$ cat config.mk
export PLATFORM = asap7
export DESIGN_NAME = pipeline_hazard_ctrl
export DESIGN_NICKNAME = d
export VERILOG_FILES = /design/src/rtl/pipeline_pkg.sv /design/src/rtl/hazard_detect.sv /design/src/rtl/pipeline_hazard_ctrl.sv
export SDC_FILE = /design/constraint.sdc
export NUM_CORES = 1
export LEC_CHECK = 0
export ABC_AREA = 1
export BUFFER_PORTS_ARGS = -buffer_cell BUFx2_ASAP7_75t_R
export CAP_MARGIN = 30
export CORE_MARGIN = 1.5
export CORE_UTILIZATION = 61
export CORNER = BC
export CTS_CLUSTER_DIAMETER = 10
export DETAILED_ROUTE_END_ITERATION = 10
export GPL_ROUTABILITY_DRIVEN = 0
export MAX_ROUTING_LAYER = M5
export PLACE_DENSITY = 0.86
export SYNTH_ARGS = -nofsm -noshare
export SYNTH_HDL_FRONTEND = slang
export SYNTH_SLANG_ARGS = --single-unit
$ cat constraint.sdc
# times in ps, capacitances in fF
create_clock -name clk -period 780 [get_ports clk]
set_input_delay 234 -clock clk [delete_from_list [all_inputs] [get_ports clk]]
set_output_delay 234 -clock clk [all_outputs]
set_load 2 [all_outputs]
$ cat src/rtl/pipeline_pkg.sv
// Shared definitions for the pipeline hazard controller: state encoding,
// the hard-wired zero register number and default timing parameters.
// No ports; imported by hazard_detect and pipeline_hazard_ctrl.
package pipeline_pkg;

    typedef enum logic [1:0] {
        ST_RUN     = 2'd0,
        ST_MC_WAIT = 2'd1,
        ST_FLUSH   = 2'd2
    } hz_state_e;

    localparam logic [4:0]  REG_ZERO          = 5'd0;
    localparam int          DEF_MC_LATENCY    = 4;
    localparam int          DEF_FLUSH_CYCLES  = 2;
    localparam int          CNT_W             = 4;
    localparam logic [15:0] STALL_MAX         = 16'hFFFF;

endpackage

$ cat src/rtl/hazard_detect.sv
// Load-use hazard detector: flags an ID instruction reading the register a
// load in EX is about to write. Purely combinational.
// Ports: i_id_rs/i_id_rt (ID sources), i_ex_mem_read/i_ex_write_address (EX load), lu_hazard.
module hazard_detect
    import pipeline_pkg::*;
(
    input  logic [4:0] i_id_rs,
    input  logic [4:0] i_id_rt,
    input  logic       i_ex_mem_read,
    input  logic [4:0] i_ex_write_address,
    output logic       lu_hazard
);

    // Writes to $0 are discarded, so a load targeting it never creates a dependency.
    assign lu_hazard = i_ex_mem_read
                    && (i_ex_write_address != REG_ZERO)
                    && ((i_ex_write_address == i_id_rs) || (i_ex_write_address == i_id_rt));

endmodule

$ cat src/rtl/pipeline_hazard_ctrl.sv
// Pipeline hazard controller: load-use bubbles, multicycle ALU holds and
// post-branch flushes, plus a saturating count of PC-stalled cycles.
// Ports: clk/rst, ID/EX hazard inputs, buffer enables/flushes, o_state, o_stall_count.
module pipeline_hazard_ctrl
    import pipeline_pkg::*;
#(
    parameter int MC_LATENCY   = DEF_MC_LATENCY,
    parameter int FLUSH_CYCLES = DEF_FLUSH_CYCLES
) (
    input  logic        clk,
    input  logic        rst,
    input  logic [4:0]  i_id_rs,
    input  logic [4:0]  i_id_rt,
    input  logic        i_ex_mem_read,
    input  logic [4:0]  i_ex_write_address,
    input  logic        i_branch_taken,
    input  logic        i_id_multicycle,
    output logic        o_pc_write,
    output logic        o_if_id_write,
    output logic        o_id_ex_enable,
    output logic        o_if_id_flush,
    output logic        o_id_ex_flush,
    output logic [1:0]  o_state,
    output logic [15:0] o_stall_count
);

    // The cycle that enters MC_WAIT/FLUSH already counts as the first held or
    // flushed cycle, and the cnt=0 cycle counts as the last, hence the -2.
    localparam logic [CNT_W-1:0] MC_RELOAD = CNT_W'(MC_LATENCY - 2);
    localparam logic [CNT_W-1:0] FL_RELOAD = CNT_W'(FLUSH_CYCLES - 2);

    hz_state_e        state_q, state_d;
    logic [CNT_W-1:0] cnt_q, cnt_d;
    logic             mc_ack_q, mc_ack_d;
    logic [15:0]      stall_q;
    logic             lu_hazard;

    hazard_detect u_hazard_detect (
        .i_id_rs            (i_id_rs),
        .i_id_rt            (i_id_rt),
        .i_ex_mem_read      (i_ex_mem_read),
        .i_ex_write_address (i_ex_write_address),
        .lu_hazard          (lu_hazard)
    );

    always_comb begin
        state_d        = state_q;
        cnt_d          = cnt_q;
        mc_ack_d       = mc_ack_q;
        o_pc_write     = 1'b1;
        o_if_id_write  = 1'b1;
        o_id_ex_enable = 1'b1;
        o_if_id_flush  = 1'b0;
        o_id_ex_flush  = 1'b0;

        if (i_branch_taken) begin
            // A taken branch wins in every state and restarts the flush window,
            // abandoning any multicycle hold in progress.
            o_if_id_flush = 1'b1;
            o_id_ex_flush = 1'b1;
            mc_ack_d      = 1'b0;
            if (FLUSH_CYCLES > 1) begin
                state_d = ST_FLUSH;
                cnt_d   = FL_RELOAD;
            end else begin
                state_d = ST_RUN;
                cnt_d   = '0;
            end
        end else begin
            unique case (state_q)
                ST_RUN: begin
                    // mc_ack only shields the single RUN cycle after a hold.
                    mc_ack_d = 1'b0;
                    if (lu_hazard) begin
                        o_pc_write    = 1'b0;
                        o_if_id_write = 1'b0;
                        o_id_ex_flush = 1'b1;
                    end else if (i_id_multicycle && !mc_ack_q) begin
                        o_pc_write     = 1'b0;
                        o_if_id_write  = 1'b0;
                        o_id_ex_enable = 1'b0;
                        if (MC_LATENCY > 1) begin
                            state_d = ST_MC_WAIT;
                            cnt_d   = MC_RELOAD;
                        end else begin
                            mc_ack_d = 1'b1;
                        end
                    end
                end
                ST_MC_WAIT: begin
                    o_pc_write     = 1'b0;
                    o_if_id_write  = 1'b0;
                    o_id_ex_enable = 1'b0;
                    if (cnt_q == '0) begin
                        state_d  = ST_RUN;
                        mc_ack_d = 1'b1;
                    end else begin
                        cnt_d = cnt_q - 1'b1;
                    end
                end
                ST_FLUSH: begin
                    o_if_id_flush = 1'b1;
                    o_id_ex_flush = 1'b1;
                    mc_ack_d      = 1'b0;
                    if (cnt_q == '0) begin
                        state_d = ST_RUN;
                    end else begin
                        cnt_d = cnt_q - 1'b1;
                    end
                end
                default: begin
                    state_d  = ST_RUN;
                    cnt_d    = '0;
                    mc_ack_d = 1'b0;
                end
            endcase
        end

        // Reset must present a free-running pipeline regardless of inputs.
        if (rst) begin
            o_pc_write     = 1'b1;
            o_if_id_write  = 1'b1;
            o_id_ex_enable = 1'b1;
            o_if_id_flush  = 1'b0;
            o_id_ex_flush  = 1'b0;
        end
    end

    always_ff @(posedge clk or posedge rst) begin
        if (rst) begin
            state_q  <= ST_RUN;
            cnt_q    <= '0;
            mc_ack_q <= 1'b0;
            stall_q  <= '0;
        end else begin
            state_q  <= state_d;
            cnt_q    <= cnt_d;
            mc_ack_q <= mc_ack_d;
            if (!o_pc_write && (stall_q != STALL_MAX)) begin
                stall_q <= stall_q + 16'd1;
            end
        end
    end

    assign o_state       = state_q;
    assign o_stall_count = stall_q;

endmodule

# Yosys cells after proc, flatten, opt, wreduce, memory -nomap -nowiden
# Cells that the tools add are included.
[word_totals]
word_cells = 58
reg_bits = 23
in_bits = 20
out_inout_bits = 23
[classes]
n_addsub = 2
mux = 29
reduce_logical = 13
n_eq_ne = 10
[op_table]
columns = ["op", "count"]
rows = [
  ["$add A16 B1 Y16 const B", 1],
  ["$mux W1", 16],
  ["$mux W4", 4],
  ["$ne A16 B16 Y1 const B", 1],
  ["$ne A3 B3 Y1 const B", 4],
  ["$eq A5 B5 Y1", 2],
  ["$mux W2", 4],
  ["$pmux W4 S2", 1],
  ["$pmux W1 S2", 3],
  ["$reduce_and A3 Y1", 2],
  ["$reduce_bool A5 Y1", 1],
  ["$logic_and A1 B1 Y1", 4],
  ["$logic_not A4 Y1", 1],
  ["$pmux W2 S2", 1],
  ["$sub A4 B1 Y4 const B", 1],
  ["$ne A3 B1 Y1 const B", 1],
  ["$eq A2 B1 Y1 const B", 1],
  ["$eq A2 B2 Y1 const B", 1],
  ["$logic_not A1 Y1", 2],
  ["$logic_not A2 Y1", 1],
  ["$reduce_or A2 Y1", 1],
  ["$logic_or A1 B1 Y1", 1],
]

# Longest topological paths before layout
[logic_depth]
word_depth = 9
ltp_mapped = 10
depth_no_buf = 9

# Hierarchy
# A second synthesis with hierarchy kept.
[unflattened]
cells_unflattened = 200
area_unflattened_um2 = 25.836
[modules_own_cells]
columns = ["mod", "seq_area_each_um2", "area_per_inst_um2", "cells_per_inst", "n_inst"]
rows = [
  ["pipeline_hazard_ctrl", 8.719, 23.138, 181, 1],
  ["hazard_detect", 0.000, 2.697, 19, 1],
]

# Worst setup path after synthesis
# OpenSTA, ideal clock, no wires.
[synth_timing]
path_kind = "input to output"
start = "in rst"
end = "out o_pc_write"
path_slack_ps = 156.5
n_path_buf = 3
path_stages = 6
arrival_time_ps = 389.5
required_time_ps = 546.0
cell_sequence = "INVx1 > AND3x1 > OAI21x1 > BUFx4f > BUFx6f > BUFx2"
[synth_via]
elab_chain_cells = 1
[synth_rtl]
columns = ["element", "line_no", "rtl"]
rows = [
  ["from (decl)", "pipeline_hazard_ctrl.sv:11", "input logic rst,"],
  ["$mux W1", "n/a", ""],
  ["to (decl)", "pipeline_hazard_ctrl.sv:18", "output logic o_pc_write,"],
]
# No other way between the ends.

# Worst setup path after layout
[layout_timing]
start = "in i_ex_write_address[1]"
end = "out o_pc_write"
[layout_via]
elab_chain_cells = 7
word_cells_on_any_way = 10
cone_classes = "eq/ne: 2; mux: 4; reduce/logical: 4"
[layout_rtl]
columns = ["element", "line_no", "rtl"]
rows = [
  ["from (decl)", "pipeline_hazard_ctrl.sv:15", "input logic [4:0] i_ex_write_address,"],
  ["$eq A5 B5 Y1 or $reduce_bool A5 Y1 (tied branches)", "hazard_detect.sv:17, hazard_detect.sv:16", ""],
  ["$logic_or A1 B1 Y1 or $logic_and A1 B1 Y1 (tied branches)", "hazard_detect.sv:17, hazard_detect.sv:16", ""],
  ["$logic_and A1 B1 Y1 *", "hazard_detect.sv:17", "&& ((i_ex_write_address == i_id_rs) || (i_ex_write_address == i_id_rt));"],
  ["$mux W1 *", "pipeline_hazard_ctrl.sv:74", "if (lu_hazard) begin"],
  ["$pmux W1 S2 *", "pipeline_hazard_ctrl.sv:70", "unique case (state_q)"],
  ["$mux W1 *", "pipeline_hazard_ctrl.sv:56", "if (i_branch_taken) begin"],
  ["$mux W1 *", "pipeline_hazard_ctrl.sv:120", "if (rst) begin"],
]
# Every way passes the cells marked *; elsewhere a longest branch is shown, timed or not.

==> key figures <==
Status
  – Status: finished, final reports clean

CTS
  – Clock Tree Root: BUFx2
  – TritonCTS clock tree: built
  – H-tree depth: 1
  – Post-CTS resize count: 0
  – Max Buffers Root-to-Sink: 2
  – Clock Latency Late Sink: 36 ps
  – CTS Sinks: 23
  – Post-CTS Setup Repair Bufs: 0
  – CTS Hold Buffers Added: 0
  – Num CTS Buffers: 3
  – Worst-path clk slew: 30 ps

GRT
  – Overall Global Routing Usage: 0.0774
  – Pin count of the biggest net entering global routing: 26
  – Number of global-route vias before repair: 1814
  – Gr ovfl total: 0
  – M3 usage: 0.119
  – GRT busiest layer: M2
  – GRT M4 Usage: 0.0189
  – First-pass GRT wire length: 776 microns
  – M2 usage: 0.127

Timing
  – Final Critical Period: 611 ps
  – Worst slew pin tran: 80.6 ps
  – Rel. slew slack: 0.748
  – Period utilization: 0.783
  – Max Freq: 1640 MHz
  – RSZ-0062 raised after global routing: false
  – Fin Clk Skew: 3.72 ps
  – Final hold violation count: 0
  – Slew Limit Fails: 0
  – Final setup fails: 0
  – Final TNS setup: 0 ps

Finish
  – Area growth syn-to-layout: 17.5%
  – Design area: 34.5 sq um
  – Fraction of layout cells with a size suffix above 1: 0.381
  – Antenna Diode Count: 0
  – Final nets: 289

Min path
  – Worst Hold Endpoint: cnt_q[3]
  – Worst hold path depth: 1
  – Hold Path Origin: cnt_q[3]
  – Worst Hold Class: reg -> reg

Worst setup path
  – Worst flop-to-flop path endpoint: o_stall_count[13]
  – Critical path endpoint category: output pin
  – Critical path startpoint category: input pin
  – Critical-path cell list: BUFx2 -> XOR2x2 -> NOR2x1 -> NAND3x1 -> AOI21x1 -> OAI21x1 -> BUFx2
  – Slowest cell on the critical path: OAI21x1
  – Worst Setup Path Type: in -> out
  – Worst path bufs/invs: 2
  – Worst reg2reg path depth: 8
  – Reg2reg setup slack: 550 ps
  – Critical path arrival: 377 ps
  – Crit-path max cell delay: 34 ps
  – CP Max Fanout: 9
  – CP required: 546 ps
  – Top cell by count, worst path: BUFx2
  – Reg2reg start: o_stall_count[0]
  – Largest delay contributor family on the critical path: compound AO/OA/AOI/OAI gates

Synth
  – Synth top area share: 0.297
  – Top FF cell, synth: DFFASRHQNx1
  – Avg Cell Area, Syn: 0.143 sq um
  – Post-Synthesis Cells: 206
  – Async set or reset register ratio after synthesis: 1.00
  – Yosys top cell by area: DFFASRHQNx1
  – FF+latch count, synth: 23
  – Sequential area share after synthesis: 0.297
  – Synth warnings: 1
  – Synth top area cells: DFFASRHQNx1 (30%), OAI21x1 (14%), XOR2x2 (9.8%)
  – Post-Syn Area: 29.4 sq um
  – Most common cell in the synthesized netlist: OAI21x1
  – Synth unique cells: 31
  – List of most frequent post-synthesis cells: OAI21x1 (36), INVx1 (28), DFFASRHQNx1 (23), XOR2x2 (18), NOR2x1 (16)

Routing
  – WL final: 465 microns
  – DR WL M3: 230 microns
  – WL per Instance: 1.46 microns
  – DR WL M4: 38 microns
  – Drt first-iter violations: 13
  – DR DRC count: 0
  – Antenna-violating nets left: 0
  – First-pass detailed-route iteration total: 4
  – WL M2: 173 microns
  – Post-DR vias/cell: 5.79
  – Via count: 1840

Die
  – Initial Util: 0.630
  – Core box area: 46.7 sq um
  – Io pins: 43
  – Rows: 25
  – Die area: 98.8 sq um
  – Die extent in x: 9.94 microns
  – Die H: 9.94 microns

Place
  – Placed Instance Area: 34.1 sq um
  – Port Buf Inserts: 42
  – DP HPWL: 397 microns

Pwr
  – Worst IR Drop VDD: 913 uV
  – Power Density: 4480 mW/mm^2
  – Leakage: 19.4 nW

Run
  – Max_cap viols: 0
area by class of cell:
type / instances / area [sq um]
multi-input cells: 140 / 17.5
fillers: 242 / 12.1
flip-flops and latches: 23 / 8.72
repair buffers: 44 / 3.24
inverters: 34 / 2.11
well taps: 50 / 1.46
tie cells: 23 / 1.01
clock buffers: 4 / 0.452
sequential cells by signal, indices dropped and copies added (netlist names):
signal / cells
cnt_q: 4
mc_ack_q: 1
o_stall_count: 16
o_state: 2
per-stage QoR:
step                       util  total power [W]  setup WS [ps]  hold slack (ps)  std cells
after global placement    0.730         0.000127            171             37.5        314
after detailed placement  0.730         0.000128            169             37.5        314
final                     0.740         0.000155            169             38.0        318
after global routing      0.740         0.000160            163             39.3        318
after CTS                 0.740         0.000155            169             37.7        318
after floorplan               -         0.000116            156             35.4        228
worst reg2reg max path: cells and delay by family, from the launching register on:
family | cells | stage delay [ps]
simple gates | 7 | 136
compound gates | 1 | 20
flops | 1 | 61
kinds of logic (layout without fill, tap and decap cells):
family	Yosys count	after routing	share of synthesized area
simple gates	61	61	0.249
compound gates	52	52	0.200
buf+inv	42	82	0.105
xor+xnor	27	27	0.148
flops	23	23	0.297
other cells	1	23	0.00149
cell usage in the layout (no fill, tap or decap), drive strengths merged:
cell / synthesis / final
AO21: 5 / 5
XOR2: 18 / 18
XNOR2: 9 / 9
NAND3: 8 / 8
INV: 33 / 33
NOR3: 4 / 4
CKINVDC: 1 / 1
OAI21: 36 / 36
AND3: 6 / 6
NOR2: 19 / 19
BUF: 8 / 48
NAND2: 16 / 16
TIEHI: 1 / 23
DFFASRHQN: 23 / 23
OA21: 3 / 3
OR2: 2 / 2
AND2: 6 / 6
AOI21: 8 / 8
report_power, final:
group           total, W  internal (W)  switching [W]
logic          0.0000762     0.0000345      0.0000417
registers      0.0000505     0.0000398      0.0000107
clock network  0.0000279     0.0000140      0.0000139
worst max path at each step:
stage | start | to | slack (ps) | cells after the start
3_3_place_gp | i_ex_write_address[1] | o_if_id_write | 171 | 7
5_1_grt | i_ex_write_address[1] | o_if_id_write | 163 | 7
3_5_place_dp | i_ex_write_address[1] | o_if_id_write | 169 | 7
4_1_cts | i_ex_write_address[1] | o_if_id_write | 169 | 7
6_report | i_ex_write_address[1] | o_pc_write | 169 | 7
2_1_floorplan | rst | o_pc_write | 156 | 6
per-layer routing:
layer  share of wire  vias up
M3              0.49       88
M5             0.047        0
M6                 0        0
M4             0.082       23
M7                 0        -
M1                 -      737
M2              0.37      992
Note: power is estimated with default switching activity, not from simulation.
